This run uses the IHP SG13G2 PDK with a modified .lib file. The gates' delay, capacitance and power values were changed, so the results differ from those of the original IHP SG13G2. The other PDK files (.lef, .gds, wire RC) are unchanged.

## src/rtl/dmem_pkg.sv

```systemverilog
// Shared constants, FSM encoding and access-width helpers for the data-memory arbiter.
package dmem_pkg;

  localparam int unsigned DefAddrWidth = 9;

  // RISC-V load/store width codes
  localparam logic [2:0] Func3B  = 3'b000;
  localparam logic [2:0] Func3H  = 3'b001;
  localparam logic [2:0] Func3W  = 3'b010;
  localparam logic [2:0] Func3Bu = 3'b100;
  localparam logic [2:0] Func3Hu = 3'b101;

  typedef enum logic [1:0] {
    StIdle   = 2'd0,
    StAccess = 2'd1,
    StResp   = 2'd2
  } state_e;

  // Undefined width codes behave as a full word.
  function automatic logic [2:0] norm_func3(input logic [2:0] func3);
    case (func3)
      Func3B, Func3H, Func3W, Func3Bu, Func3Hu: norm_func3 = func3;
      default:                                  norm_func3 = Func3W;
    endcase
  endfunction

  function automatic logic is_aligned(input logic [2:0] func3, input logic [1:0] addr_lsb);
    case (norm_func3(func3))
      Func3B, Func3Bu: is_aligned = 1'b1;
      Func3H, Func3Hu: is_aligned = ~addr_lsb[0];
      default:         is_aligned = (addr_lsb == 2'b00);
    endcase
  endfunction

endpackage

```

## src/rtl/dmem_arbiter_if.sv

```systemverilog
// Request/response bundle for both requesters plus the RAM-side signals.
interface dmem_arbiter_if
  import dmem_pkg::*;
#(
  parameter int unsigned ADDR_WIDTH = DefAddrWidth
) ();

  logic                  req0, req1;
  logic                  we0, we1;
  logic [ADDR_WIDTH-1:0] addr0, addr1;
  logic [31:0]           wdata0, wdata1;
  logic [2:0]            func3_0, func3_1;
  logic                  gnt0, gnt1;
  logic                  rvalid0, rvalid1;
  logic [31:0]           rdata0, rdata1;
  logic                  err0, err1;
  logic                  stall0;

  logic                  mem_we;
  logic [ADDR_WIDTH-1:0] mem_addr;
  logic [31:0]           mem_data;
  logic [2:0]            mem_func3;
  logic [31:0]           mem_q;

  // Arbiter side
  modport slave (
    input  req0, req1, we0, we1, addr0, addr1, wdata0, wdata1, func3_0, func3_1,
    output gnt0, gnt1, rvalid0, rvalid1, rdata0, rdata1, err0, err1, stall0,
    output mem_we, mem_addr, mem_data, mem_func3,
    input  mem_q
  );

  // Requester / RAM side
  modport master (
    output req0, req1, we0, we1, addr0, addr1, wdata0, wdata1, func3_0, func3_1,
    input  gnt0, gnt1, rvalid0, rvalid1, rdata0, rdata1, err0, err1, stall0,
    input  mem_we, mem_addr, mem_data, mem_func3,
    output mem_q
  );

endinterface

```

## src/rtl/rr_arb2.sv

```systemverilog
// Two-way round-robin selector with a last-served pointer.
module rr_arb2 (
  input  logic       clk,
  input  logic       rst_n,
  input  logic [1:0] req_i,
  input  logic       accept_i,
  output logic       valid_o,
  output logic       win_o
);

  logic last_q, last_d;

  // Lone requester wins; on a tie the port not served last wins.
  always_comb begin
    valid_o = |req_i;
    if (&req_i) begin
      win_o = ~last_q;
    end else begin
      win_o = req_i[1];
    end
    last_d = accept_i ? win_o : last_q;
  end

  // Pointer resets to port 1 so port 0 takes the first tie.
  always_ff @(posedge clk or negedge rst_n) begin
    if (!rst_n) begin
      last_q <= 1'b1;
    end else begin
      last_q <= last_d;
    end
  end

endmodule

```

## src/rtl/dmem_arbiter.sv

```systemverilog
// Two-port arbiter in front of a single-port data RAM: IDLE -> ACCESS -> RESP.
module dmem_arbiter
  import dmem_pkg::*;
#(
  parameter int unsigned ADDR_WIDTH = DefAddrWidth
) (
  input logic          clk,
  input logic          rst_n,
  dmem_arbiter_if.slave bus
);

  state_e                state_q, state_d;
  logic                  win_q, win_d;
  logic                  hold_we_q, hold_we_d;
  logic [ADDR_WIDTH-1:0] hold_addr_q, hold_addr_d;
  logic [31:0]           hold_wdata_q, hold_wdata_d;
  logic [2:0]            hold_func3_q, hold_func3_d;
  logic [1:0]            gnt_q, gnt_d;
  logic [1:0]            rvalid_q, rvalid_d;
  logic [1:0]            err_q, err_d;
  logic [31:0]           rdata0_q, rdata0_d;
  logic [31:0]           rdata1_q, rdata1_d;

  logic        arb_valid, arb_win, accept;
  logic        hold_aligned;
  logic [31:0] resp_data;

  rr_arb2 u_rr_arb2 (
    .clk      (clk),
    .rst_n    (rst_n),
    .req_i    ({bus.req1, bus.req0}),
    .accept_i (accept),
    .valid_o  (arb_valid),
    .win_o    (arb_win)
  );

  assign hold_aligned = is_aligned(hold_func3_q, hold_addr_q[1:0]);
  // Stores and misaligned accesses return zero.
  assign resp_data    = (hold_we_q || !hold_aligned) ? 32'h0 : bus.mem_q;

  // Next-state: accept in IDLE/RESP, complete at the end of ACCESS.
  always_comb begin
    state_d      = state_q;
    win_d        = win_q;
    hold_we_d    = hold_we_q;
    hold_addr_d  = hold_addr_q;
    hold_wdata_d = hold_wdata_q;
    hold_func3_d = hold_func3_q;
    gnt_d        = 2'b00;
    rvalid_d     = 2'b00;
    err_d        = 2'b00;
    rdata0_d     = rdata0_q;
    rdata1_d     = rdata1_q;
    accept       = 1'b0;
    case (state_q)
      StIdle, StResp: begin
        if (arb_valid) begin
          accept       = 1'b1;
          win_d        = arb_win;
          hold_we_d    = arb_win ? bus.we1 : bus.we0;
          hold_addr_d  = arb_win ? bus.addr1 : bus.addr0;
          hold_wdata_d = arb_win ? bus.wdata1 : bus.wdata0;
          hold_func3_d = norm_func3(arb_win ? bus.func3_1 : bus.func3_0);
          gnt_d[arb_win] = 1'b1;
          state_d      = StAccess;
        end else begin
          state_d = StIdle;
        end
      end
      StAccess: begin
        rvalid_d[win_q] = 1'b1;
        err_d[win_q]    = ~hold_aligned;
        if (win_q) begin
          rdata1_d = resp_data;
        end else begin
          rdata0_d = resp_data;
        end
        state_d = StResp;
      end
      default: state_d = StIdle;
    endcase
  end

  // FSM and registered outputs; reset clears everything asynchronously.
  always_ff @(posedge clk or negedge rst_n) begin
    if (!rst_n) begin
      state_q      <= StIdle;
      win_q        <= 1'b0;
      hold_we_q    <= 1'b0;
      hold_addr_q  <= '0;
      hold_wdata_q <= '0;
      hold_func3_q <= '0;
      gnt_q        <= 2'b00;
      rvalid_q     <= 2'b00;
      err_q        <= 2'b00;
      rdata0_q     <= '0;
      rdata1_q     <= '0;
    end else begin
      state_q      <= state_d;
      win_q        <= win_d;
      hold_we_q    <= hold_we_d;
      hold_addr_q  <= hold_addr_d;
      hold_wdata_q <= hold_wdata_d;
      hold_func3_q <= hold_func3_d;
      gnt_q        <= gnt_d;
      rvalid_q     <= rvalid_d;
      err_q        <= err_d;
      rdata0_q     <= rdata0_d;
      rdata1_q     <= rdata1_d;
    end
  end

  // Write enable decoded from state so an async reset drops it at once.
  always_comb begin
    bus.mem_we    = (state_q == StAccess) && hold_we_q && hold_aligned;
    bus.mem_addr  = hold_addr_q;
    bus.mem_data  = hold_wdata_q;
    bus.mem_func3 = hold_func3_q;
    bus.gnt0      = gnt_q[0];
    bus.gnt1      = gnt_q[1];
    bus.rvalid0   = rvalid_q[0];
    bus.rvalid1   = rvalid_q[1];
    bus.err0      = err_q[0];
    bus.err1      = err_q[1];
    bus.rdata0    = rdata0_q;
    bus.rdata1    = rdata1_q;
    bus.stall0    = bus.req0 & ~gnt_q[0] & ~rvalid_q[0];
  end

endmodule

```

## src/flat_wrapper.sv

```systemverilog
// flat-port wrapper written by rule: the top's interface ports become plain ports
module dmem_arbiter_flat import dmem_pkg::*;
#(
  parameter int unsigned ADDR_WIDTH = DefAddrWidth
)
  (clk, rst_n, bus_req0, bus_req1, bus_we0, bus_we1, bus_addr0, bus_addr1, bus_wdata0, bus_wdata1, bus_func3_0, bus_func3_1, bus_gnt0, bus_gnt1, bus_rvalid0, bus_rvalid1, bus_rdata0, bus_rdata1, bus_err0, bus_err1, bus_stall0, bus_mem_we, bus_mem_addr, bus_mem_data, bus_mem_func3, bus_mem_q);
  dmem_arbiter_if #(.ADDR_WIDTH(ADDR_WIDTH)) bus_i ();
  input logic clk;
  input logic rst_n;
  input wire logic [$bits(bus_i.req0)-1:0] bus_req0;
  input wire logic [$bits(bus_i.req1)-1:0] bus_req1;
  input wire logic [$bits(bus_i.we0)-1:0] bus_we0;
  input wire logic [$bits(bus_i.we1)-1:0] bus_we1;
  input wire logic [$bits(bus_i.addr0)-1:0] bus_addr0;
  input wire logic [$bits(bus_i.addr1)-1:0] bus_addr1;
  input wire logic [$bits(bus_i.wdata0)-1:0] bus_wdata0;
  input wire logic [$bits(bus_i.wdata1)-1:0] bus_wdata1;
  input wire logic [$bits(bus_i.func3_0)-1:0] bus_func3_0;
  input wire logic [$bits(bus_i.func3_1)-1:0] bus_func3_1;
  output wire logic [$bits(bus_i.gnt0)-1:0] bus_gnt0;
  output wire logic [$bits(bus_i.gnt1)-1:0] bus_gnt1;
  output wire logic [$bits(bus_i.rvalid0)-1:0] bus_rvalid0;
  output wire logic [$bits(bus_i.rvalid1)-1:0] bus_rvalid1;
  output wire logic [$bits(bus_i.rdata0)-1:0] bus_rdata0;
  output wire logic [$bits(bus_i.rdata1)-1:0] bus_rdata1;
  output wire logic [$bits(bus_i.err0)-1:0] bus_err0;
  output wire logic [$bits(bus_i.err1)-1:0] bus_err1;
  output wire logic [$bits(bus_i.stall0)-1:0] bus_stall0;
  output wire logic [$bits(bus_i.mem_we)-1:0] bus_mem_we;
  output wire logic [$bits(bus_i.mem_addr)-1:0] bus_mem_addr;
  output wire logic [$bits(bus_i.mem_data)-1:0] bus_mem_data;
  output wire logic [$bits(bus_i.mem_func3)-1:0] bus_mem_func3;
  input wire logic [$bits(bus_i.mem_q)-1:0] bus_mem_q;
  assign bus_i.req0 = bus_req0;
  assign bus_i.req1 = bus_req1;
  assign bus_i.we0 = bus_we0;
  assign bus_i.we1 = bus_we1;
  assign bus_i.addr0 = bus_addr0;
  assign bus_i.addr1 = bus_addr1;
  assign bus_i.wdata0 = bus_wdata0;
  assign bus_i.wdata1 = bus_wdata1;
  assign bus_i.func3_0 = bus_func3_0;
  assign bus_i.func3_1 = bus_func3_1;
  assign bus_gnt0 = bus_i.gnt0;
  assign bus_gnt1 = bus_i.gnt1;
  assign bus_rvalid0 = bus_i.rvalid0;
  assign bus_rvalid1 = bus_i.rvalid1;
  assign bus_rdata0 = bus_i.rdata0;
  assign bus_rdata1 = bus_i.rdata1;
  assign bus_err0 = bus_i.err0;
  assign bus_err1 = bus_i.err1;
  assign bus_stall0 = bus_i.stall0;
  assign bus_mem_we = bus_i.mem_we;
  assign bus_mem_addr = bus_i.mem_addr;
  assign bus_mem_data = bus_i.mem_data;
  assign bus_mem_func3 = bus_i.mem_func3;
  assign bus_i.mem_q = bus_mem_q;
  dmem_arbiter #(.ADDR_WIDTH(ADDR_WIDTH)) u_core (.clk(clk), .rst_n(rst_n), .bus(bus_i));
endmodule
```

## config.mk

```make
export PLATFORM = ihp-sg13g2
export DESIGN_NAME = dmem_arbiter_flat
export DESIGN_NICKNAME = d
export VERILOG_FILES = /design/src/rtl/dmem_pkg.sv /design/src/rtl/dmem_arbiter_if.sv /design/src/rtl/rr_arb2.sv /design/src/rtl/dmem_arbiter.sv /design/src/flat_wrapper.sv
export SDC_FILE = /design/constraint.sdc
export NUM_CORES = 1
export LEC_CHECK = 0
export BUFFER_PORTS_ARGS = -buffer_cell sg13g2_buf_2
export CAP_MARGIN = 20
export CELL_PAD_IN_SITES_DETAIL_PLACEMENT = 1
export CELL_PAD_IN_SITES_GLOBAL_PLACEMENT = 1
export CORE_ASPECT_RATIO = 1.25
export CORE_UTILIZATION = 40
export CTS_BUF_LIST = sg13g2_buf_2 sg13g2_buf_4 sg13g2_buf_8
export CTS_CLUSTER_DIAMETER = 30
export CTS_CLUSTER_SIZE = 6
export DETAILED_ROUTE_END_ITERATION = 10
export HOLD_SLACK_MARGIN = 0.06
export LIB_FILES = /design/modified/sg13g2_stdcell_typ_1p20V_25C.lib
export PLACE_DENSITY = 0.86
export SLEW_MARGIN = 20
export SYNTH_ARGS = -nofsm -noshare
export SYNTH_HDL_FRONTEND = slang
export SYNTH_SLANG_ARGS = --single-unit
```

## constraint.sdc

```tcl
create_clock -name clk -period 1.5 [get_ports clk]
set_input_delay 0.225 -clock clk [delete_from_list [all_inputs] [get_ports clk]]
set_output_delay 0.225 -clock clk [all_outputs]
set_load 0.005 [all_outputs]
```

## ihp-sg13g2_excerpts/config.mk

```make
# Excerpt of ihp-sg13g2/config.mk
# A value set with ?= is a default, which the design's own settings replace.
export DONT_USE_CELLS += \
sg13g2_lgcp_1 \
sg13g2_sighold \
sg13g2_slgcp_1 \
sg13g2_dfrbp_2
export IO_PLACER_V ?= Metal2
export IO_PLACER_H ?= Metal3
export CORE_MARGIN ?= 17.5
export PLACE_DENSITY ?= 0.65
export MIN_ROUTING_LAYER    ?= Metal2
export MAX_ROUTING_LAYER    ?= Metal5
```

## ihp-sg13g2_excerpts/tech.lef

```lef
# Excerpt of ihp-sg13g2/lef/sg13g2_tech.lef
LAYER Metal1
  TYPE ROUTING ;
  DIRECTION HORIZONTAL ;
  PITCH 0.42 ;
  WIDTH 0.16 ;
END Metal1
LAYER Metal2
  TYPE ROUTING ;
  DIRECTION VERTICAL ;
  PITCH 0.48 ;
  WIDTH 0.20 ;
END Metal2
LAYER Metal3
  TYPE ROUTING ;
  DIRECTION HORIZONTAL ;
  PITCH 0.42 ;
  WIDTH 0.20 ;
END Metal3
LAYER Metal4
  TYPE ROUTING ;
  DIRECTION VERTICAL ;
  PITCH 0.48 ;
  WIDTH 0.20 ;
END Metal4
LAYER Metal5
  TYPE ROUTING ;
  DIRECTION HORIZONTAL ;
  PITCH 0.42 ;
  WIDTH 0.20 ;
END Metal5
# Excerpt of ihp-sg13g2/lef/sg13g2_stdcell.lef
SITE CoreSite
  CLASS CORE ;
  SIZE 0.48 BY 3.78 ;
END CoreSite
```

## ihp-sg13g2_excerpts/setRC.tcl

```tcl
# Excerpt of ihp-sg13g2/setRC.tcl
# Resistance in kohm and capacitance in pF, per um of wire. Final timing uses extracted values instead.
set_layer_rc -layer Metal2 -resistance 2.53519E-03 -capacitance 1.69121E-04
set_layer_rc -layer Metal3 -resistance 1.54329E-03 -capacitance 1.82832E-04
set_layer_rc -layer Metal4 -resistance 6.31424E-04 -capacitance 1.66454E-04
set_layer_rc -layer Metal5 -resistance 6.84051E-04 -capacitance 8.57431E-05
set_wire_rc -signal -resistance 2.07259E-03 -capacitance 1.73072E-04
set_wire_rc -clock -resistance 2.48603E-03 -capacitance 1.44812E-04
```

## ihp-sg13g2_excerpts/modified/cells.lib

```liberty
/* Modified .lib (not the original IHP SG13G2 values) */
/* Excerpt of the modified library that the flow read. It holds, for a selection of cell families,
   the type with the most instances after synthesis of run 1. It also covers part of the worst setup
   path after layout of run 1. Delay tables are given for some arcs of that path, cut to the rows
   and columns near its slews and loads. Of an arc's conditions, only those that set its delay on
   the path are kept. Further tables are examples, with their first few index points only. Other
   cells, attributes and tables are omitted. */
/* /design/modified/sg13g2_stdcell_typ_1p20V_25C.lib (modified) */
library (sg13g2_stdcell_typ_1p20V_25C) {
  delay_model : table_lookup;
  capacitive_load_unit (1,pf);
  leakage_power_unit : "1pW";
  time_unit : "1ns";
  voltage_unit : "1V";
  nom_voltage : 1.2;
  power_lut_template (POWER_7x7ds1) {
    variable_1 : input_transition_time;
    variable_2 : total_output_net_capacitance;
  }
  lu_table_template (TIMING_DELAY_7x7ds1) {
    variable_1 : input_net_transition;
    variable_2 : total_output_net_capacitance;
  }
  power_lut_template (passive_POWER_7x1ds1) {
    variable_1 : input_transition_time;
  }
  cell (sg13g2_a21o_1) {
    area : 12.7008;
    cell_leakage_power : 166.211;
    pin (X) {
      direction : "output";
      function : "((A1*A2)+B1)";
    }
    pin (A1) {
      direction : "input";
      capacitance : 0.00334262;
    }
    pin (A2) {
      direction : "input";
      capacitance : 0.00345303;
    }
    pin (B1) {
      direction : "input";
      capacitance : 0.0032369;
    }
  }
  cell (sg13g2_a22oi_1) {
    area : 10.8486;
    pin (Y) {
      direction : "output";
      function : "!((A1*A2)+(B1*B2))";
      timing () {
        related_pin : "A2";
        timing_sense : negative_unate;
        timing_type : combinational;
        when : "(A1 * B1)";
        cell_fall (TIMING_DELAY_7x7ds1) {
          index_1 ("0.0966, 0.174, 0.3294");
          index_2 ("0.001, 0.0234, 0.039");
          values ( \
            "0.106857, 0.24573, 0.333594", \
            "0.134789, 0.290148, 0.381226", \
            "0.174702, 0.363601, 0.465083" \
          );
        }
      }
    }
    pin (A1) {
      direction : "input";
      capacitance : 0.00381744;
    }
    pin (A2) {
      direction : "input";
      capacitance : 0.0038077;
    }
    pin (B1) {
      direction : "input";
      capacitance : 0.00373658;
    }
    pin (B2) {
      direction : "input";
      capacitance : 0.00370893;
    }
  }
  cell (sg13g2_and2_1) {
    area : 9.072;
    cell_leakage_power : 99.0792;
    pin (X) {
      direction : "output";
      function : "(A*B)";
      timing () {
        related_pin : "A";
        timing_sense : positive_unate;
        timing_type : combinational;
        cell_rise (TIMING_DELAY_7x7ds1) {
          index_1 ("0.0186, 0.0966, 0.174");
          index_2 ("0.001, 0.0234");
          values ( \
            "0.0576788, 0.117521", \
            "0.0856839, 0.146373", \
            "0.104062, 0.16547" \
          );
        }
      }
    }
    pin (A) {
      direction : "input";
      capacitance : 0.00330533;
    }
    pin (B) {
      direction : "input";
      capacitance : 0.00329696;
    }
  }
  cell (sg13g2_buf_1) {
    area : 7.2576;
    pin (X) {
      direction : "output";
      function : "A";
      timing () {
        related_pin : "A";
        timing_sense : positive_unate;
        timing_type : combinational;
        cell_rise (TIMING_DELAY_7x7ds1) {
          index_1 ("0.0966, 0.174");
          index_2 ("0.039, 0.0648");
          values ( \
            "0.258453, 0.354685", \
            "0.28722, 0.383614" \
          );
        }
      }
    }
    pin (A) {
      direction : "input";
      capacitance : 0.00325928;
    }
  }
  cell (sg13g2_buf_2) {
    area : 9.072;
    pin (X) {
      direction : "output";
      function : "A";
      timing () {
        related_pin : "A";
        timing_sense : positive_unate;
        timing_type : combinational;
        cell_fall (TIMING_DELAY_7x7ds1) {
          index_1 ("0.0186, 0.0966, 0.174");
          index_2 ("0.001, 0.0468");
          values ( \
            "0.0818039, 0.164241", \
            "0.13042, 0.2146", \
            "0.162384, 0.249115" \
          );
        }
      }
    }
    pin (A) {
      direction : "input";
      capacitance : 0.00377173;
    }
  }
  cell (sg13g2_buf_4) {
    area : 14.5152;
    cell_leakage_power : 293.498;
    pin (X) {
      direction : "output";
      function : "A";
    }
    pin (A) {
      direction : "input";
      capacitance : 0.0053311;
    }
  }
  cell (sg13g2_dfrbpq_1) {
    area : 48.9888;
    cell_leakage_power : 362.466;
    pin (Q) {
      direction : "output";
      function : "IQ";
      timing () {
        related_pin : "CLK";
        timing_sense : non_unate;
        timing_type : rising_edge;
        cell_rise (TIMING_DELAY_7x7ds1) {
          index_1 ("0.0186, 0.0966, 0.174");
          index_2 ("0.001, 0.0234, 0.039");
          values ( \
            "0.128176, 0.181676, 0.217195", \
            "0.158984, 0.212956, 0.24857", \
            "0.180033, 0.233905, 0.26951" \
          );
        }
      }
    }
    pin (CLK) {
      direction : "input";
      capacitance : 0.00368367;
      internal_power () {
        rise_power (passive_POWER_7x1ds1) {
          index_1 ("0.0186, 0.0966");
          values ( \
            "0.00806416, 0.00778216" \
          );
        }
      }
    }
    pin (D) {
      direction : "input";
      capacitance : 0.00188809;
    }
    pin (RESET_B) {
      direction : "input";
      capacitance : 0.00676526;
    }
    ff (IQ,IQN) {
      clear : "RESET_B'";
      clocked_on : "CLK";
      next_state : "D";
    }
  }
  cell (sg13g2_dlygate4sd3_1) {
    area : 16.3296;
    pin (X) {
      direction : "output";
      function : "A";
      timing () {
        related_pin : "A";
        timing_sense : positive_unate;
        timing_type : combinational;
        cell_fall (TIMING_DELAY_7x7ds1) {
          index_1 ("0.0186, 0.0966");
          index_2 ("0.001, 0.0234");
          values ( \
            "0.480966, 0.58565", \
            "0.538781, 0.643432" \
          );
        }
      }
    }
    pin (A) {
      direction : "input";
      capacitance : 0.00216252;
    }
  }
  cell (sg13g2_inv_1) {
    area : 5.4432;
    cell_leakage_power : 57.9629;
    pin (Y) {
      direction : "output";
      function : "!(A)";
      timing () {
        related_pin : "A";
        timing_sense : negative_unate;
        timing_type : combinational;
        cell_rise (TIMING_DELAY_7x7ds1) {
          index_1 ("0.0186, 0.0966");
          index_2 ("0.001, 0.0234, 0.039");
          values ( \
            "0.0248833, 0.102725, 0.155046", \
            "0.0481984, 0.154129, 0.208534" \
          );
        }
      }
    }
    pin (A) {
      direction : "input";
      capacitance : 0.00389973;
    }
  }
  cell (sg13g2_mux2_1) {
    area : 18.144;
    cell_leakage_power : 285.753;
    pin (X) {
      direction : "output";
      function : "(!S*A0)+(S*A1)";
      timing () {
        related_pin : "A0";
        timing_sense : positive_unate;
        timing_type : combinational;
        cell_rise (TIMING_DELAY_7x7ds1) {
          index_1 ("0.0186, 0.0966, 0.174");
          index_2 ("0.001, 0.0234");
          values ( \
            "0.0629876, 0.119291", \
            "0.0913016, 0.14787", \
            "0.110569, 0.16785" \
          );
        }
      }
      internal_power () {
        related_pin : "S";
        rise_power (POWER_7x7ds1) {
          index_1 ("0.0186, 0.0966");
          index_2 ("0.001, 0.0234, 0.039");
          values ( \
            "0.00762449, 0.00794419, 0.00796729", \
            "0.00754776, 0.00785125, 0.00790031" \
          );
        }
      }
    }
    pin (A0) {
      direction : "input";
      capacitance : 0.00364252;
    }
    pin (A1) {
      direction : "input";
      capacitance : 0.00377884;
    }
    pin (S) {
      direction : "input";
      capacitance : 0.00661591;
    }
  }
  cell (sg13g2_nand2_1) {
    area : 7.2576;
    cell_leakage_power : 60.1217;
    pin (Y) {
      direction : "output";
      function : "!(A*B)";
      timing () {
        related_pin : "B";
        timing_sense : negative_unate;
        timing_type : combinational;
        cell_rise (TIMING_DELAY_7x7ds1) {
          index_1 ("0.0966, 0.174, 0.3294, 0.6408");
          index_2 ("0.001, 0.0234");
          values ( \
            "0.0496248, 0.126799", \
            "0.062641, 0.159695", \
            "0.0798493, 0.211233", \
            "0.100943, 0.286372" \
          );
        }
      }
      internal_power () {
        related_pin : "B";
        rise_power (POWER_7x7ds1) {
          index_1 ("0.0186, 0.0966");
          index_2 ("0.001, 0.0234, 0.039");
          values ( \
            "0.00107416, 0.00115541, 0.00114182", \
            "0.000990158, 0.00108045, 0.00108331" \
          );
        }
      }
    }
    pin (A) {
      direction : "input";
      capacitance : 0.00424232;
    }
    pin (B) {
      direction : "input";
      capacitance : 0.00437784;
    }
  }
  cell (sg13g2_nor2_1) {
    area : 7.2576;
    cell_leakage_power : 70.485;
    pin (Y) {
      direction : "output";
      function : "!(A+B)";
      timing () {
        related_pin : "A";
        timing_sense : negative_unate;
        timing_type : combinational;
        cell_rise (TIMING_DELAY_7x7ds1) {
          index_1 ("0.0186, 0.0966, 0.174");
          index_2 ("0.001, 0.0234");
          values ( \
            "0.0482401, 0.198855", \
            "0.0754522, 0.234646", \
            "0.0902382, 0.265875" \
          );
        }
      }
    }
    pin (A) {
      direction : "input";
      capacitance : 0.00297987;
    }
    pin (B) {
      direction : "input";
      capacitance : 0.00286068;
    }
  }
  cell (sg13g2_o21ai_1) {
    area : 9.072;
    cell_leakage_power : 157.034;
    pin (Y) {
      direction : "output";
      function : "!((A1+A2)*B1)";
      timing () {
        related_pin : "A2";
        timing_sense : negative_unate;
        timing_type : combinational;
        cell_rise (TIMING_DELAY_7x7ds1) {
          index_1 ("0.0186, 0.0966");
          index_2 ("0.001, 0.0234");
          values ( \
            "0.0538051, 0.199055", \
            "0.0808656, 0.231833" \
          );
        }
      }
    }
    pin (A1) {
      direction : "input";
      capacitance : 0.00340527;
    }
    pin (A2) {
      direction : "input";
      capacitance : 0.00337401;
    }
    pin (B1) {
      direction : "input";
      capacitance : 0.00324173;
    }
  }
  cell (sg13g2_or2_1) {
    area : 9.072;
    cell_leakage_power : 75.8307;
    pin (X) {
      direction : "output";
      function : "(A+B)";
      timing () {
        related_pin : "A";
        timing_sense : positive_unate;
        timing_type : combinational;
        cell_rise (TIMING_DELAY_7x7ds1) {
          index_1 ("0.0186, 0.0966, 0.174");
          index_2 ("0.001, 0.0234, 0.039");
          values ( \
            "0.0411477, 0.0893089, 0.121015", \
            "0.0682772, 0.11682, 0.148565", \
            "0.0857728, 0.134951, 0.166666" \
          );
        }
      }
    }
    pin (A) {
      direction : "input";
      capacitance : 0.00239469;
    }
    pin (B) {
      direction : "input";
      capacitance : 0.00222821;
    }
  }
}
```

Results with the modified .lib:
Use of the excerpt's cells after synthesis of run 1
Cells by type: nand2_1 (number 133, area of all instances 965.3 µm²); dfrbpq_1 (number 119, area of all instances 5829.7 µm²); mux2_1 (number 80, area of all instances 1451.5 µm²); o21ai_1 (number 65, area of all instances 589.7 µm²); buf_4 (number 15, area of all instances 217.7 µm²); buf_2 (number 6, area of all instances 54.4 µm²); a21o_1 (number 4, area of all instances 50.8 µm²); a22oi_1 (number 4, area of all instances 43.4 µm²); and2_1 (number 3, area of all instances 27.2 µm²); inv_1 (number 3, area of all instances 16.3 µm²); nor2_1 (number 2, area of all instances 14.5 µm²); or2_1 (number 1, area of all instances 9.1 µm²); buf_1 (number 1, area of all instances 7.3 µm²); other types (13) (number 27, area of all instances 533.4 µm²); all cells (number 463, area of all instances 9810.3 µm²).

Slew, load and delay along the final worst setup path of run 1
Extracted parasitics: loads include the wires, and delays are computed at the effective capacitance, not at the whole load.

Path type: input port to flip-flop. Arrival at the input port: 0.2250 ns.

Arcs: dlygate4sd3_1 (pins A->X, transitions fall->fall, wire delay to the input 0.0001 ns, slew at the input 0.0002 ns, load capacitance 0.0092 pF, arc delay 0.5056 ns, output arrival 0.7307 ns); buf_2 (pins A->X, transitions fall->fall, wire delay to the input 0.0002 ns, slew at the input 0.0732 ns, load capacitance 0.0380 pF, arc delay 0.1824 ns, output arrival 0.9133 ns); o21ai_1 (pins A2->Y, transitions fall->rise, wire delay to the input 0.0016 ns, slew at the input 0.0955 ns, load capacitance 0.0154 pF, arc delay 0.1774 ns, output arrival 1.0922 ns); buf_1 (pins A->X, transitions rise->rise, wire delay to the input 0.0001 ns, slew at the input 0.1696 ns, load capacitance 0.0485 pF, arc delay 0.3205 ns, output arrival 1.4128 ns); a22oi_1 (pins A2->Y, transitions rise->fall, wire delay to the input 0.0011 ns, slew at the input 0.2714 ns, load capacitance 0.0177 pF, arc delay 0.2909 ns, output arrival 1.7048 ns); nand2_1 (pins B->Y, transitions fall->rise, wire delay to the input 0.0004 ns, slew at the input 0.2065 ns, load capacitance 0.0144 pF, arc delay 0.1286 ns, output arrival 1.8338 ns).

Data arrival time: 1.8341 ns. Required time: 1.8661 ns. Slack: 0.0320 ns.

Results with the modified .lib:
==> results of run 1 <==
layout make-up:
type,instances,area share [%]
Timing Repair Buffer,435,31.7
Clock inverter,9,0.322
Sequential cell,119,38.3
Multi-Input combinational cell,307,21.8
Inverter,6,0.298
Clock buffer,49,7.59
report_power, final:
group	internal [W]	switching [W]
registers	0.00402	0.000461
logic	0.00100	0.00125
clock network	0.00204	0.00149
tightest hold or removal path, delay by kind of cell:
kind / cells / cell delay [ns]
compound gates: 1 / 0.14
mux: 1 / 0.08
buf+inv: 1 / 0.07
metal layers:
| metal | vias up | track usage, % |
|---|---|---|
| Metal1 | 2583 | - |
| Metal4 | 0 | 0.826 |
| Metal3 | 206 | 17.6 |
| Metal5 | - | 0 |
| Metal2 | 2753 | 35.4 |
stage by stage:
step                      area, sq um  setup TNS [ns]  hold slack, ns  cells  setup WS (ns)
after floorplan                  9810               0           0.220    463          0.423
after global placement          12000               0           0.232    745          0.111
after detailed placement        12000         -0.0217           0.232    745        -0.0148
after CTS                       15200               0          0.0640    922         0.0453
after global routing            15200         -0.0379          0.0661    925        -0.0299
final                           15200               0          0.0919    925         0.0319
cells in the final DEF, fill, tap and decap left out, types with 3 or more instances in the layout:
| master | count |
|---|---|
| sg13g2_a21o_1 | 4 |
| sg13g2_a22oi_1 | 4 |
| sg13g2_and2_1 | 3 |
| sg13g2_buf_1 | 44 |
| sg13g2_buf_2 | 261 |
| sg13g2_buf_4 | 7 |
| sg13g2_buf_8 | 53 |
| sg13g2_dfrbpq_1 | 117 |
| sg13g2_dlygate4sd3_1 | 119 |
| sg13g2_inv_1 | 12 |
| sg13g2_mux2_1 | 80 |
| sg13g2_nand2_1 | 132 |
| sg13g2_nand3_1 | 3 |
| sg13g2_o21ai_1 | 65 |
cell families (layout without fill, tap and decap cells):
kind of cell	Yosys count	after routing
AND/OR/NAND/NOR	152	152
flip-flops	119	119
multiplexers	80	80
AO/OA/AOI/OAI	75	75
buffers and inverters	37	499
state kept, by name, indices dropped and copies added, names as in the netlist:
signal,flops
u_core.err_q,2
u_core.win_q,1
u_core.bus.mem_addr,9
u_core.hold_we_q,1
u_core.gnt_q,2
u_core.rvalid_q,2
u_core.bus.rdata1,32
u_core.bus.mem_data,32
u_core.bus.mem_func3,3
u_core.u_rr_arb2.last_q,1
u_core.bus.rdata0,32
u_core.state_q,2
timing repair:
action,in CTS,in global routing
setup endpoints to repair,1,39
gates resized for setup,0,7
pin swaps,1,2
endpoints found under the hold margin,109,0
hold buffers,119,0
setup buffers,1,3
how the worst max path moves through the flow:
stage,to,startpoint
floorplan,u_core.bus.mem_addr[2],bus_req0
CTS,bus_mem_we,u_core.bus.mem_addr[0]
detailed placement,u_core.bus.mem_data[27],bus_req0
global route,bus_mem_we,u_core.bus.mem_addr[0]
finish,u_core.bus.mem_addr[8],bus_req1
global placement,u_core.bus.mem_data[23],bus_req0
Yosys cell counts (2+ instances only):
master           count  area, sq um
sg13g2_a21o_1        4         50.8
sg13g2_a21oi_1       2         18.1
sg13g2_a22oi_1       4         43.4
sg13g2_and2_1        3         27.2
sg13g2_and3_1        2         25.4
sg13g2_buf_16        6          272
sg13g2_buf_2         6         54.4
sg13g2_buf_4        15          218
sg13g2_buf_8         3         70.8
sg13g2_dfrbpq_1    119         5830
sg13g2_inv_1         3         16.3
sg13g2_inv_4         2         21.8
sg13g2_mux2_1       80         1450
sg13g2_nand2_1     133          965
sg13g2_nand2b_1      2         18.1
sg13g2_nand3_1       3         27.2
sg13g2_nand3b_1      2         25.4
sg13g2_nor2_1        2         14.5
sg13g2_o21ai_1      65          590
==> flow_summary.html, run 1 <==
<table>
<tr><th>Metric</th><th>Value</th></tr>
<tr><th colspan="2">Outcome</th></tr>
<tr><td>Status</td><td>finished, violations left</td></tr>
<tr><td>Violated checks</td><td>max-fanout violations</td></tr>
<tr><th colspan="2">CTS</th></tr>
<tr><td>Clock network latency to the later pin of the worst-skew pair</td><td>0.48 ns</td></tr>
<tr><td>Clk sink count</td><td>119</td></tr>
<tr><td>CTS tree</td><td>built</td></tr>
<tr><td>H-tree levels</td><td>5</td></tr>
<tr><td>Clock-pin transition on the worst setup and hold timing paths</td><td>0.04 ns</td></tr>
<tr><td>Number of buffers inserted during clock tree synthesis</td><td>49</td></tr>
<tr><td>Buffers from clock root to sink, at most</td><td>3</td></tr>
<tr><td>CTS Root Buffer Type</td><td>sg13g2_buf_8</td></tr>
<tr><th colspan="2">Critical path</th></tr>
<tr><td>Worst setup EP type</td><td>flop</td></tr>
<tr><td>Stage delay of the slowest cell on the critical path</td><td>0.51 ns</td></tr>
<tr><td>Slowest cell on the critical path</td><td>sg13g2_dlygate4sd3_1</td></tr>
<tr><td>Required time of the critical path</td><td>1.87 ns</td></tr>
<tr><td>Top delay family on crit path</td><td>buffers and inverters</td></tr>
<tr><td>Startpoint Class</td><td>primary input</td></tr>
<tr><td>Arr. time, crit path</td><td>1.83 ns</td></tr>
<tr><td>Critical path, cell by cell</td><td>dlygate4sd3_1, buf_2, o21ai_1, buf_1, a22oi_1, nand2_1</td></tr>
<tr><td>Crit path kind</td><td>in2reg</td></tr>
<tr><td>Number of buffer and inverter instances along the worst setup path</td><td>3</td></tr>
<tr><td>Capture point of the worst reg-to-reg path</td><td>u_core.bus.rdata0[16]</td></tr>
<tr><td>Minimum setup slack among reg-to-reg paths</td><td>0.10 ns</td></tr>
<tr><td>Maximum net fanout on the critical path</td><td>8</td></tr>
<tr><td>Logic depth of the worst setup path including buffers</td><td>6</td></tr>
<tr><td>Depth of the worst register-to-register path</td><td>6</td></tr>
<tr><td>Reg2reg start</td><td>u_core.state_q[0]</td></tr>
<tr><th colspan="2">Routing</th></tr>
<tr><td>Detailed Route Iter0 Violations</td><td>390</td></tr>
<tr><td>Metal3 Routed Length</td><td>14.0 mm</td></tr>
<tr><td>DRC</td><td>0</td></tr>
<tr><td>Metal2 wire length</td><td>19.7 mm</td></tr>
<tr><td>Total wire length</td><td>35.9 mm</td></tr>
<tr><td>Detailed-routed wire length on Metal4</td><td>2.11 mm</td></tr>
<tr><td>First drt pass iteration count</td><td>4</td></tr>
<tr><td>Number of vias per cell after detailed routing</td><td>5.99</td></tr>
<tr><td>Number of nets still failing antenna checks after routing</td><td>0</td></tr>
<tr><td>Top Metal Used</td><td>Metal4</td></tr>
<tr><td>WL/cell</td><td>38.8 um</td></tr>
<tr><td>Overall via count from detail_route</td><td>5542</td></tr>
<tr><th colspan="2">Global route</th></tr>
<tr><td>Aggregate global-route resource usage</td><td>12.9%</td></tr>
<tr><td>Via count of the first global-routing pass</td><td>5891</td></tr>
<tr><td>Overflow left after global routing</td><td>0</td></tr>
<tr><td>Largest net degree at the start of global routing</td><td>17</td></tr>
<tr><td>Number of antenna violations at the first check in global routing</td><td>0</td></tr>
<tr><td>Global-route wire length before repair</td><td>51.5 mm</td></tr>
<tr><th colspan="2">Yosys</th></tr>
<tr><td>Synthesis warning total</td><td>1</td></tr>
<tr><td>Synthesized area per cell</td><td>21.2 sq um</td></tr>
<tr><td>Share of synthesized cell area in and, or, nand and nor gates</td><td>11.8%</td></tr>
<tr><td>Register bit total from synthesis</td><td>119</td></tr>
<tr><td>Top FF cell, synth</td><td>sg13g2_dfrbpq_1</td></tr>
<tr><td>Synthesized cell area</td><td>9810 sq um</td></tr>
<tr><td>Mux cell area share after synthesis</td><td>14.8%</td></tr>
<tr><td>Net count after synthesis</td><td>589</td></tr>
<tr><td>Xor/xnor share of the synthesized area</td><td>0%</td></tr>
<tr><td>Compound-Gate Fraction of Synth Area</td><td>7.16%</td></tr>
<tr><td>Main combinational cell family by area after synthesis</td><td>multiplexers</td></tr>
<tr><td>Post-synth cell types</td><td>26</td></tr>
<tr><td>Cell count after synthesis</td><td>463</td></tr>
<tr><td>Fraction of the yosys area taken by sequential cells</td><td>59.4%</td></tr>
<tr><th colspan="2">Worst hold path</th></tr>
<tr><td>Worst Hold Depth</td><td>3</td></tr>
<tr><td>Class of the tightest hold or removal check</td><td>in2reg</td></tr>
<tr><td>Endpoint, Worst Hold</td><td>u_core.bus.mem_func3[2]</td></tr>
<tr><td>Min-delay src</td><td>bus_func3_0[2]</td></tr>
<tr><th colspan="2">Power and ir drop</th></tr>
<tr><td>Power per Cell Area</td><td>674 nW/um^2</td></tr>
<tr><td>P_leak</td><td>462 nW</td></tr>
<tr><td>Peak supply drop</td><td>7.68 mV</td></tr>
<tr><td>Total Power</td><td>0.0103 W</td></tr>
<tr><th colspan="2">Finish</th></tr>
<tr><td>Util after Layout</td><td>64.1%</td></tr>
<tr><td>Number of fill cells</td><td>1451</td></tr>
<tr><td>Synthesis-to-layout area growth</td><td>55.2%</td></tr>
<tr><td>Number of antenna diodes</td><td>0</td></tr>
<tr><td>Footprint of the multi-input gates</td><td>3320 sq um</td></tr>
<tr><td>Register cell area after layout</td><td>5830 sq um</td></tr>
<tr><td>Fraction of layout instances using a drive strength above 1</td><td>35.7%</td></tr>
<tr><td>Number of nets in the layout</td><td>1044</td></tr>
<tr><th colspan="2">Floorplanning</th></tr>
<tr><td>Effective utilization at floorplan</td><td>41.3%</td></tr>
<tr><td>Horizontal die dimension</td><td>175 um</td></tr>
<tr><td>Die area</td><td>36800 sq um</td></tr>
<tr><td>Tap cell count</td><td>0</td></tr>
<tr><td>Number of cell rows</td><td>45</td></tr>
<tr><td>Number of ports placed on the die boundary</td><td>242</td></tr>
<tr><td>Core area</td><td>23800 sq um</td></tr>
<tr><td>Y dimension of the die</td><td>210 um</td></tr>
<tr><th colspan="2">Timing</th></tr>
<tr><td>Post-route minimum period</td><td>1.47 ns</td></tr>
<tr><td>Unrepaired setup endpoints after global routing</td><td>true</td></tr>
<tr><td>Pins over their slew limit</td><td>0</td></tr>
<tr><td>Max-fanout violation count</td><td>1</td></tr>
<tr><td>Max-slew headroom at the worst pin</td><td>82.3%</td></tr>
<tr><td>Setup-failing EPs final</td><td>0</td></tr>
<tr><td>Final clock period utilization by the worst path</td><td>97.9%</td></tr>
<tr><td>Worst Skew</td><td>0.0110 ns</td></tr>
<tr><td>Maximum operating frequency</td><td>0.681 GHz</td></tr>
<tr><td>Pin slew with the least headroom to its limit</td><td>0.445 ns</td></tr>
<tr><td>Number of failing hold endpoints at the final stage</td><td>0</td></tr>
<tr><th colspan="2">Placement</th></tr>
<tr><td>Routability congestion estimate</td><td>0.631</td></tr>
<tr><td>Detailed-placement wirelength estimate</td><td>21.1 mm</td></tr>
<tr><td>Port buffer count</td><td>241</td></tr>
<tr><th colspan="2">Job</th></tr>
<tr><td>Reported max-cap violation count</td><td>0</td></tr>
</table>
No activity file was read; power rests on OpenSTA's default activity.
==> run 2: changes to the inputs <==
--- a/config.mk
+++ b/config.mk
@@ -5,19 +5,20 @@
 export SDC_FILE = /design/constraint.sdc
 export NUM_CORES = 1
 export LEC_CHECK = 0
-export BUFFER_PORTS_ARGS = -buffer_cell sg13g2_buf_2
 export CAP_MARGIN = 20
 export CELL_PAD_IN_SITES_DETAIL_PLACEMENT = 1
-export CELL_PAD_IN_SITES_GLOBAL_PLACEMENT = 1
+export CELL_PAD_IN_SITES_GLOBAL_PLACEMENT = 2
 export CORE_ASPECT_RATIO = 1.25
-export CORE_UTILIZATION = 40
+export CORE_UTILIZATION = 41
 export CTS_BUF_LIST = sg13g2_buf_2 sg13g2_buf_4 sg13g2_buf_8
 export CTS_CLUSTER_DIAMETER = 30
 export CTS_CLUSTER_SIZE = 6
 export DETAILED_ROUTE_END_ITERATION = 10
+export DONT_BUFFER_PORTS = 1
 export HOLD_SLACK_MARGIN = 0.06
 export LIB_FILES = /design/modified/sg13g2_stdcell_typ_1p20V_25C.lib
-export PLACE_DENSITY = 0.86
+export PLACE_DENSITY = 0.85
+export RECOVER_POWER = 50
 export SLEW_MARGIN = 20
 export SYNTH_ARGS = -nofsm -noshare
 export SYNTH_HDL_FRONTEND = slang
Results with the modified .lib:
==> run 2 against run 1 <==
  * The run ends with negative hold slack, max-fanout violations unresolved
  * Combinational power fell by 43%
  * Sequential power up 2%
  * Die area is 2.0% lower
  * Register-to-register slack worse by 0.06 ns
  * Clock skew fell by 0.0043 ns
  * Fmax up 0.29%
  * Worst setup slack improved by 0.0043 ns
  * Power shrank 9.0%
  * Global-route usage down 3.2 points
  * Sequential share of layout area grew 6.9 points
  * Critical endpoint is now u_core.bus.mem_data[2]
  * Largest power group unchanged
==> flow_summary.html, run 2 (synthesis gave the netlist of run 1 again) <==
<table>
<tr><th>Metric</th><th>Value</th></tr>
<tr><th colspan="2">Routing</th></tr>
<tr><td>WL/cell</td><td>41.2 um (+6.1%)</td></tr>
<tr><td>Detailed-routed wire length on Metal4</td><td>874 um (-59%)</td></tr>
<tr><td>Detailed Route Iter0 Violations</td><td>217 (-44%)</td></tr>
<tr><td>Metal2 wire length</td><td>14.8 mm (-25%)</td></tr>
<tr><td>Total wire length</td><td>27.2 mm (-24%)</td></tr>
<tr><td>First drt pass iteration count</td><td>4 (unchanged)</td></tr>
<tr><td>Metal3 Routed Length</td><td>11.5 mm (-18%)</td></tr>
<tr><td>Number of nets still failing antenna checks after routing</td><td>0 (unchanged)</td></tr>
<tr><td>Number of vias per cell after detailed routing</td><td>6.47 (+7.9%)</td></tr>
<tr><td>Overall via count from detail_route</td><td>4280 (-23%)</td></tr>
<tr><td>DRC</td><td>0 (unchanged)</td></tr>
<tr><th colspan="2">Power and ir drop</th></tr>
<tr><td>Total Power</td><td>0.00934 W (-9.0%)</td></tr>
<tr><td>Peak supply drop</td><td>7.83 mV (+2.0%)</td></tr>
<tr><td>Proportion of power drawn by combinational gates</td><td>13.8% (-8.1 points)</td></tr>
<tr><td>Power per Cell Area</td><td>723 nW/um^2 (+7.3%)</td></tr>
<tr><td>Clock Power Share</td><td>37.0% (+2.6 points)</td></tr>
<tr><td>P_leak</td><td>555 nW (+20%)</td></tr>
<tr><td>Sequential cell fraction of total power</td><td>49.2% (+5.5 points)</td></tr>
<tr><td>Switching Power</td><td>0.00270 W (-15%)</td></tr>
<tr><td>Switching share of power</td><td>28.9% (-2.2 points)</td></tr>
<tr><td>Internal</td><td>0.00663 W (-6.1%)</td></tr>
<tr><th colspan="2">Timing</th></tr>
<tr><td>Number of failing hold endpoints at the final stage</td><td>119 (+119)</td></tr>
<tr><td>Worst hold slack</td><td>-0.152 ns (-0.244 ns)</td></tr>
<tr><td>Final clock period utilization by the worst path</td><td>97.6% (-0.28 points)</td></tr>
<tr><td>Pins over their slew limit</td><td>0 (unchanged)</td></tr>
<tr><td>Pin slew with the least headroom to its limit</td><td>0.290 ns (-0.155 ns)</td></tr>
<tr><td>Max-slew headroom at the worst pin</td><td>88.4% (+6.2 points)</td></tr>
<tr><td>Max-fanout violation count</td><td>1 (unchanged)</td></tr>
<tr><td>Maximum operating frequency</td><td>0.683 GHz (+0.29%)</td></tr>
<tr><td>Unrepaired setup endpoints after global routing</td><td>true</td></tr>
<tr><td>Worst Skew</td><td>0.00674 ns (-0.00426 ns)</td></tr>
<tr><td>Setup-failing EPs final</td><td>0 (unchanged)</td></tr>
<tr><td>Post-route minimum period</td><td>1.46 ns (-0.00427 ns)</td></tr>
<tr><th colspan="2">CTS</th></tr>
<tr><td>Number of buffers inserted during clock tree synthesis</td><td>49 (unchanged)</td></tr>
<tr><td>Buffers from clock root to sink, at most</td><td>3 (unchanged)</td></tr>
<tr><td>CTS Root Buffer Type</td><td>sg13g2_buf_8</td></tr>
<tr><td>CTS tree</td><td>built</td></tr>
<tr><td>Clock-pin transition on the worst setup and hold timing paths</td><td>0.04 ns (about the same)</td></tr>
<tr><td>Clock network latency to the later pin of the worst-skew pair</td><td>0.48 ns (about the same)</td></tr>
<tr><td>Clk sink count</td><td>119 (unchanged)</td></tr>
<tr><td>H-tree levels</td><td>5 (unchanged)</td></tr>
<tr><th colspan="2">Floorplanning</th></tr>
<tr><td>Horizontal die dimension</td><td>173 um (-0.98%)</td></tr>
<tr><td>Die area</td><td>36000 sq um (-2.0%)</td></tr>
<tr><td>Tap cell count</td><td>0 (unchanged)</td></tr>
<tr><td>Y dimension of the die</td><td>208 um (-1.0%)</td></tr>
<tr><td>Number of ports placed on the die boundary</td><td>242 (unchanged)</td></tr>
<tr><td>Number of cell rows</td><td>45 (unchanged)</td></tr>
<tr><td>Effective utilization at floorplan</td><td>41.9% (+0.58 points)</td></tr>
<tr><td>Core area</td><td>23400 sq um (-1.4%)</td></tr>
<tr><th colspan="2">Placement</th></tr>
<tr><td>Routability congestion estimate</td><td>0.631 (+0.11%)</td></tr>
<tr><td>Port buffer count</td><td>0 (-100%)</td></tr>
<tr><td>Detailed-placement wirelength estimate</td><td>17.0 mm (-20%)</td></tr>
<tr><th colspan="2">Finish</th></tr>
<tr><td>Most used cells in the layout excluding fill and tap cells</td><td>sg13g2_nand2_1, sg13g2_dlygate4sd3_1, sg13g2_dfrbpq_1</td></tr>
<tr><td>Number of fill cells</td><td>1401 (-3.4%)</td></tr>
<tr><td>Synthesis-to-layout area growth</td><td>31.6%</td></tr>
<tr><td>Util after Layout</td><td>55.1% (-9.0 points)</td></tr>
<tr><td>Number of antenna diodes</td><td>0 (unchanged)</td></tr>
<tr><td>Fraction of layout instances using a drive strength above 1</td><td>11.9% (-24 points)</td></tr>
<tr><td>Leading cell type in the layout, fill and taps excluded</td><td>sg13g2_nand2_1</td></tr>
<tr><td>Number of nets in the layout</td><td>781 (-25%)</td></tr>
<tr><th colspan="2">Outcome</th></tr>
<tr><td>Status</td><td>finished, violations left</td></tr>
<tr><td>Violated checks</td><td>negative hold slack, max-fanout violations</td></tr>
<tr><th colspan="2">Worst hold path</th></tr>
<tr><td>Class of the tightest hold or removal check</td><td>in2async</td></tr>
<tr><th colspan="2">Critical path</th></tr>
<tr><td>Reg2reg start</td><td>u_core.u_rr_arb2.last_q</td></tr>
<tr><td>Worst setup EP type</td><td>flop</td></tr>
<tr><td>Crit path kind</td><td>reg2reg</td></tr>
<tr><td>Timing startpoint of the critical path</td><td>u_core.u_rr_arb2.last_q</td></tr>
<tr><td>Arr. time, crit path</td><td>1.85 ns (+0.02 ns)</td></tr>
<tr><td>Minimum setup slack among reg-to-reg paths</td><td>0.04 ns (-0.06 ns)</td></tr>
<tr><td>Startpoint Class</td><td>flop</td></tr>
<tr><td>Required time of the critical path</td><td>1.88 ns (about the same)</td></tr>
<tr><td>Maximum net fanout on the critical path</td><td>8 (unchanged)</td></tr>
<tr><td>Depth of the worst register-to-register path</td><td>6 (unchanged)</td></tr>
<tr><th colspan="2">Global route</th></tr>
<tr><td>Overflow left after global routing</td><td>0 (unchanged)</td></tr>
<tr><td>Global-route wire length before repair</td><td>38.3 mm (-26%)</td></tr>
<tr><td>Number of antenna violations at the first check in global routing</td><td>0 (unchanged)</td></tr>
<tr><td>Via count of the first global-routing pass</td><td>4566 (-22%)</td></tr>
<tr><td>Largest net degree at the start of global routing</td><td>120 (+103)</td></tr>
<tr><td>Aggregate global-route resource usage</td><td>9.72% (-3.2 points)</td></tr>
<tr><th colspan="2">Job</th></tr>
<tr><td>Reported max-cap violation count</td><td>0 (unchanged)</td></tr>
</table>
-- run 2: worst paths after layout --
path	to
worst min-delay path	u_core.bus.mem_data[27]
worst min register to register	u_core.state_q[1]
max in group asynchronous	u_core.bus.rdata0[7]
worst max register to register	u_core.bus.mem_data[2]
worst max-delay path	u_core.bus.mem_data[2]
min in group clk	u_core.bus.mem_func3[1]
-- run 2: critical path: stages, from the launching register on --
cell                  delay [ns]
sg13g2_dfrbpq_1             0.18
sg13g2_nand2b_2             0.15
sg13g2_nand2_2              0.09
sg13g2_buf_8                0.15
sg13g2_mux2_1               0.16
sg13g2_dlygate4sd3_1        0.55
sg13g2_mux2_1               0.10
-- run 2: routing by layer --
metal   global-route usage, %  share of wire [%]  vias to the layer above
Metal2                   25.5                 54                     2128
Metal3                   14.5                 42                       96
Metal4                  0.387                3.2                        2
Metal5                      0                  0                        -
Metal1                      -                  -                     2054
-- run 2: power groups by stage --
stage	clock network [W]	logic, W	registers (W)
4_1_cts	0.00347	0.00122	0.00461
6_report	0.00346	0.00129	0.00459
3_5_place_dp	0	0.00105	0.00462
3_3_place_gp	0	0.000979	0.00462
2_1_floorplan	0	0.000983	0.00436
5_1_grt	0.00365	0.00143	0.00468
-- run 2: stage by stage --
step                cells  TNS, ns  hold WS (ns)  setup slack (ns)  instance area (sq um)
finish                662        0        -0.152            0.0362                  12900
global route          662  -0.0107        -0.132           -0.0107                  12900
CTS                   649        0        -0.117            0.0534                  12700
detailed placement    482        0         0.238             0.113                   9700
global placement      482        0         0.236             0.182                   9700
floorplan             463        0         0.220             0.423                   9810
-- run 2: repair_timing --
| action | in CTS | in global routing |
|---|---|---|
| hold endpoints to repair | 229 | 64 |
| setup endpoints to repair | 1 | 16 |
| setup buffers | 1 | 0 |
| hold buffers | 109 | 13 |
| gates resized for setup | 0 | 6 |
| pin swaps | 1 | 2 |
| gates cloned | 0 | 0 |
-- run 2: area by class of cell --
type / instances / area [sq um] / area share (%)
clock buffers: 49 / 1160 / 8.95
clock inverters: 9 / 49.0 / 0.379
inverters: 6 / 45.4 / 0.351
multi-input cells: 307 / 3320 / 25.7
flip-flops and latches: 119 / 5830 / 45.2
repair buffers: 172 / 2510 / 19.4
==> run 3: changes to the inputs <==
--- a/config.mk
+++ b/config.mk
@@ -9,15 +9,16 @@
 export CELL_PAD_IN_SITES_DETAIL_PLACEMENT = 1
 export CELL_PAD_IN_SITES_GLOBAL_PLACEMENT = 2
 export CORE_ASPECT_RATIO = 1.25
-export CORE_UTILIZATION = 41
-export CTS_BUF_LIST = sg13g2_buf_2 sg13g2_buf_4 sg13g2_buf_8
+export CORE_UTILIZATION = 40
+export CTS_BUF_LIST = sg13g2_buf_8 sg13g2_buf_16
 export CTS_CLUSTER_DIAMETER = 30
 export CTS_CLUSTER_SIZE = 6
 export DETAILED_ROUTE_END_ITERATION = 10
 export DONT_BUFFER_PORTS = 1
 export HOLD_SLACK_MARGIN = 0.06
 export LIB_FILES = /design/modified/sg13g2_stdcell_typ_1p20V_25C.lib
-export PLACE_DENSITY = 0.85
+export MAX_ROUTING_LAYER = Metal4
+export PLACE_DENSITY = 0.84
 export RECOVER_POWER = 50
 export SLEW_MARGIN = 20
 export SYNTH_ARGS = -nofsm -noshare
Results with the modified .lib:
==> run 3 against run 2 <==
  * The flow still finishes with violations (negative hold slack, max-fanout violations)
  * Wire length rose by 5.6%
  * Hold slack got worse by 0.12 ns
  * Sequential power barely moved
  * Sequential share of layout area fell by 1.7 points
  * Power rose by 11%
  * Largest cell class unchanged
  * Critical path depth did not move
==> flow_summary.html, run 3 (synthesis gave the netlist of run 1 again) <==
<table>
<tr><th>Metric</th><th>Value</th></tr>
<tr><th colspan="2">Timing</th></tr>
<tr><td>Final clock period utilization by the worst path</td><td>99.5% (+1.9 points)</td></tr>
<tr><td>Minimum setup slack in the final design</td><td>0.00698 ns (-0.0292 ns)</td></tr>
<tr><td>Post-route minimum period</td><td>1.49 ns (+0.0292 ns)</td></tr>
<tr><td>Maximum operating frequency</td><td>0.670 GHz (-2.0%)</td></tr>
<tr><td>Pin slew with the least headroom to its limit</td><td>0.404 ns (+0.115 ns)</td></tr>
<tr><td>Max-fanout violation count</td><td>1 (unchanged)</td></tr>
<tr><td>Worst Skew</td><td>0.0139 ns (+0.00715 ns)</td></tr>
<tr><td>Max-slew headroom at the worst pin</td><td>83.9% (-4.6 points)</td></tr>
<tr><td>Worst hold slack</td><td>-0.273 ns (-0.120 ns)</td></tr>
<tr><td>Pins over their slew limit</td><td>0 (unchanged)</td></tr>
<tr><td>Unrepaired setup endpoints after global routing</td><td>true</td></tr>
<tr><td>Setup-failing EPs final</td><td>0 (unchanged)</td></tr>
<tr><td>Number of failing hold endpoints at the final stage</td><td>119 (unchanged)</td></tr>
<tr><th colspan="2">Routing</th></tr>
<tr><td>Overall via count from detail_route</td><td>4401 (+2.8%)</td></tr>
<tr><td>Number of nets still failing antenna checks after routing</td><td>0 (unchanged)</td></tr>
<tr><td>DRC</td><td>0 (unchanged)</td></tr>
<tr><td>Total wire length</td><td>28.8 mm (+5.6%)</td></tr>
<tr><td>WL/cell</td><td>42.7 um (+3.7%)</td></tr>
<tr><td>Number of vias per cell after detailed routing</td><td>6.53 (+1.0%)</td></tr>
<tr><td>Detailed Route Iter0 Violations</td><td>232 (+6.9%)</td></tr>
<tr><td>First drt pass iteration count</td><td>4 (unchanged)</td></tr>
<tr><th colspan="2">Floorplanning</th></tr>
<tr><td>Number of cell rows</td><td>45 (unchanged)</td></tr>
<tr><td>Number of ports placed on the die boundary</td><td>242 (unchanged)</td></tr>
<tr><td>Effective utilization at floorplan</td><td>41.3% (-0.58 points)</td></tr>
<tr><td>Tap cell count</td><td>0 (unchanged)</td></tr>
<tr><td>Core area</td><td>23800 sq um (+1.4%)</td></tr>
<tr><td>Die area</td><td>36800 sq um (+2.0%)</td></tr>
<tr><td>Horizontal die dimension</td><td>175 um (+0.99%)</td></tr>
<tr><td>Y dimension of the die</td><td>210 um (+1.0%)</td></tr>
<tr><th colspan="2">Power and ir drop</th></tr>
<tr><td>Internal</td><td>0.00736 W (+11%)</td></tr>
<tr><td>Clock Power Share</td><td>42.2% (+5.2 points)</td></tr>
<tr><td>Peak supply drop</td><td>8.41 mV (+7.4%)</td></tr>
<tr><td>Total Power</td><td>0.0103 W (+11%)</td></tr>
<tr><td>Sequential cell fraction of total power</td><td>44.6% (-4.6 points)</td></tr>
<tr><td>Switching share of power</td><td>28.7% (-0.26 points)</td></tr>
<tr><td>P_leak</td><td>559 nW (+0.67%)</td></tr>
<tr><td>Power per Cell Area</td><td>770 nW/um^2 (+6.4%)</td></tr>
<tr><td>Switching Power</td><td>0.00296 W (+9.5%)</td></tr>
<tr><td>Proportion of power drawn by combinational gates</td><td>13.2% (-0.6 points)</td></tr>
<tr><th colspan="2">Placement</th></tr>
<tr><td>Routability congestion estimate</td><td>0.811 (+29%)</td></tr>
<tr><td>Port buffer count</td><td>0 (unchanged)</td></tr>
<tr><td>Detailed-placement wirelength estimate</td><td>17.0 mm (+0.17%)</td></tr>
<tr><td>Post-Place Worst Slack</td><td>0.137 ns (+0.0234 ns)</td></tr>
<tr><td>Number of cells in the design after placement</td><td>484 (+0.41%)</td></tr>
<tr><th colspan="2">Worst hold path</th></tr>
<tr><td>Class of the tightest hold or removal check</td><td>in2async</td></tr>
<tr><th colspan="2">Critical path</th></tr>
<tr><td>Most numerous cell on the critical path</td><td>sg13g2_mux2_1</td></tr>
<tr><td>Worst setup EP type</td><td>flop</td></tr>
<tr><td>Critical path, cell by cell</td><td>nand2b_2, nand2_2, buf_8, mux2_1, dlygate4sd3_1, mux2_1</td></tr>
<tr><td>Top delay family on crit path</td><td>buffers and inverters</td></tr>
<tr><td>Slowest cell on the critical path</td><td>sg13g2_dlygate4sd3_1</td></tr>
<tr><td>Maximum net fanout on the critical path</td><td>8 (unchanged)</td></tr>
<tr><td>Minimum setup slack among reg-to-reg paths</td><td>0.007 ns (-0.03 ns)</td></tr>
<tr><td>Arr. time, crit path</td><td>2.00 ns (+0.15 ns)</td></tr>
<tr><td>Number of buffer and inverter instances along the worst setup path</td><td>2 (unchanged)</td></tr>
<tr><td>Crit path kind</td><td>reg2reg</td></tr>
<tr><td>Stage delay of the slowest cell on the critical path</td><td>0.53 ns (-0.02 ns)</td></tr>
<tr><td>Required time of the critical path</td><td>2.00 ns (+0.12 ns)</td></tr>
<tr><td>Startpoint Class</td><td>flop</td></tr>
<tr><th colspan="2">Global route</th></tr>
<tr><td>Via count of the first global-routing pass</td><td>4700 (+2.9%)</td></tr>
<tr><td>Global-route wire length before repair</td><td>39.9 mm (+4.4%)</td></tr>
<tr><td>Largest net degree at the start of global routing</td><td>120 (unchanged)</td></tr>
<tr><td>Overflow left after global routing</td><td>0 (unchanged)</td></tr>
<tr><td>Aggregate global-route resource usage</td><td>13.7% (+4.0 points)</td></tr>
<tr><td>Number of antenna violations at the first check in global routing</td><td>0 (unchanged)</td></tr>
<tr><th colspan="2">CTS</th></tr>
<tr><td>Clk sink count</td><td>119 (unchanged)</td></tr>
<tr><td>CTS Root Buffer Type</td><td>sg13g2_buf_8</td></tr>
<tr><td>Buffers from clock root to sink, at most</td><td>3 (unchanged)</td></tr>
<tr><td>Number of buffers inserted during clock tree synthesis</td><td>49 (unchanged)</td></tr>
<tr><td>CTS tree</td><td>built</td></tr>
<tr><td>H-tree levels</td><td>5 (unchanged)</td></tr>
<tr><td>Clock network latency to the later pin of the worst-skew pair</td><td>0.60 ns (+0.12 ns)</td></tr>
<tr><td>Clock-pin transition on the worst setup and hold timing paths</td><td>0.04 ns (about the same)</td></tr>
<tr><th colspan="2">Outcome</th></tr>
<tr><td>Violated checks</td><td>negative hold slack, max-fanout violations</td></tr>
<tr><td>Status</td><td>finished, violations left</td></tr>
<tr><th colspan="2">Finish</th></tr>
<tr><td>Fraction of layout instances using a drive strength above 1</td><td>12.3% (+0.38 points)</td></tr>
<tr><td>Final Non-Filler Cells</td><td>674 (+1.8%)</td></tr>
<tr><td>Number of nets in the layout</td><td>793 (+1.5%)</td></tr>
<tr><td>Util after Layout</td><td>56.4% (+1.3 points)</td></tr>
<tr><td>Most used cells in the layout excluding fill and tap cells</td><td>sg13g2_nand2_1, sg13g2_dlygate4sd3_1, sg13g2_dfrbpq_1</td></tr>
<tr><td>Synthesis-to-layout area growth</td><td>36.7%</td></tr>
<tr><td>Leading cell type in the layout, fill and taps excluded</td><td>sg13g2_nand2_1</td></tr>
<tr><td>Number of antenna diodes</td><td>0 (unchanged)</td></tr>
<tr><th colspan="2">Job</th></tr>
<tr><td>Reported max-cap violation count</td><td>0 (unchanged)</td></tr>
</table>
==> run 3: final cells by class <==
cell class / count / area, sq um
clock buffer: 49 / 1500
clock inverter: 9 / 49.0
fill: 1397 / 10300
inverter: 6 / 45.4
multi-input combinational: 307 / 3330
sequential: 119 / 5830
timing repair buffer: 184 / 2650
==> run 3: worst paths after layout <==
| check | from | endpoint | depth (start not counted) |
|---|---|---|---|
| hold reg to reg | u_core.state_q[1] | u_core.state_q[1] | 1 |
| max in group asynchronous | rst_n | u_core.bus.rdata0[9] | 0 |
| setup reg to reg | u_core.u_rr_arb2.last_q | u_core.bus.mem_data[9] | 6 |
| setup / recovery | u_core.u_rr_arb2.last_q | u_core.bus.mem_data[9] | 6 |
| min in group clk | u_core.state_q[1] | u_core.state_q[1] | 1 |
| hold / removal | rst_n | u_core.bus.mem_data[25] | 0 |
==> run 3: what timing repair did <==
action	in CTS	in global routing
hold buffers	109	17
hold endpoints to repair	230	135
pin swaps	1	2
setup buffers	2	5
setup endpoints to repair	1	43
gates resized for setup	0	5
==> run 3: per-layer routing <==
metal   global-route usage (%)  routed length [um]
Metal5                       -                   0
Metal4                   0.607                1220
Metal3                    14.8               12200
Metal2                    25.4               15300
==> run 3: power by group through the flow <==
stage / clock network (W) / logic, W / registers [W]
3_3_place_gp: 0 / 0.000987 / 0.00462
5_1_grt: 0.00456 / 0.00149 / 0.00470
3_5_place_dp: 0 / 0.00106 / 0.00462
2_1_floorplan: 0 / 0.000983 / 0.00436
6_report: 0.00436 / 0.00136 / 0.00460
4_1_cts: 0.00437 / 0.00125 / 0.00461
==> run 3: per-stage QoR <==
step / setup TNS, ns / instance area [sq um]
3_3_place_gp: 0 / 9720
3_5_place_dp: 0 / 9720
5_1_grt: -0.200 / 13400
4_1_cts: 0 / 13100
2_1_floorplan: 0 / 9810
6_report: 0 / 13400
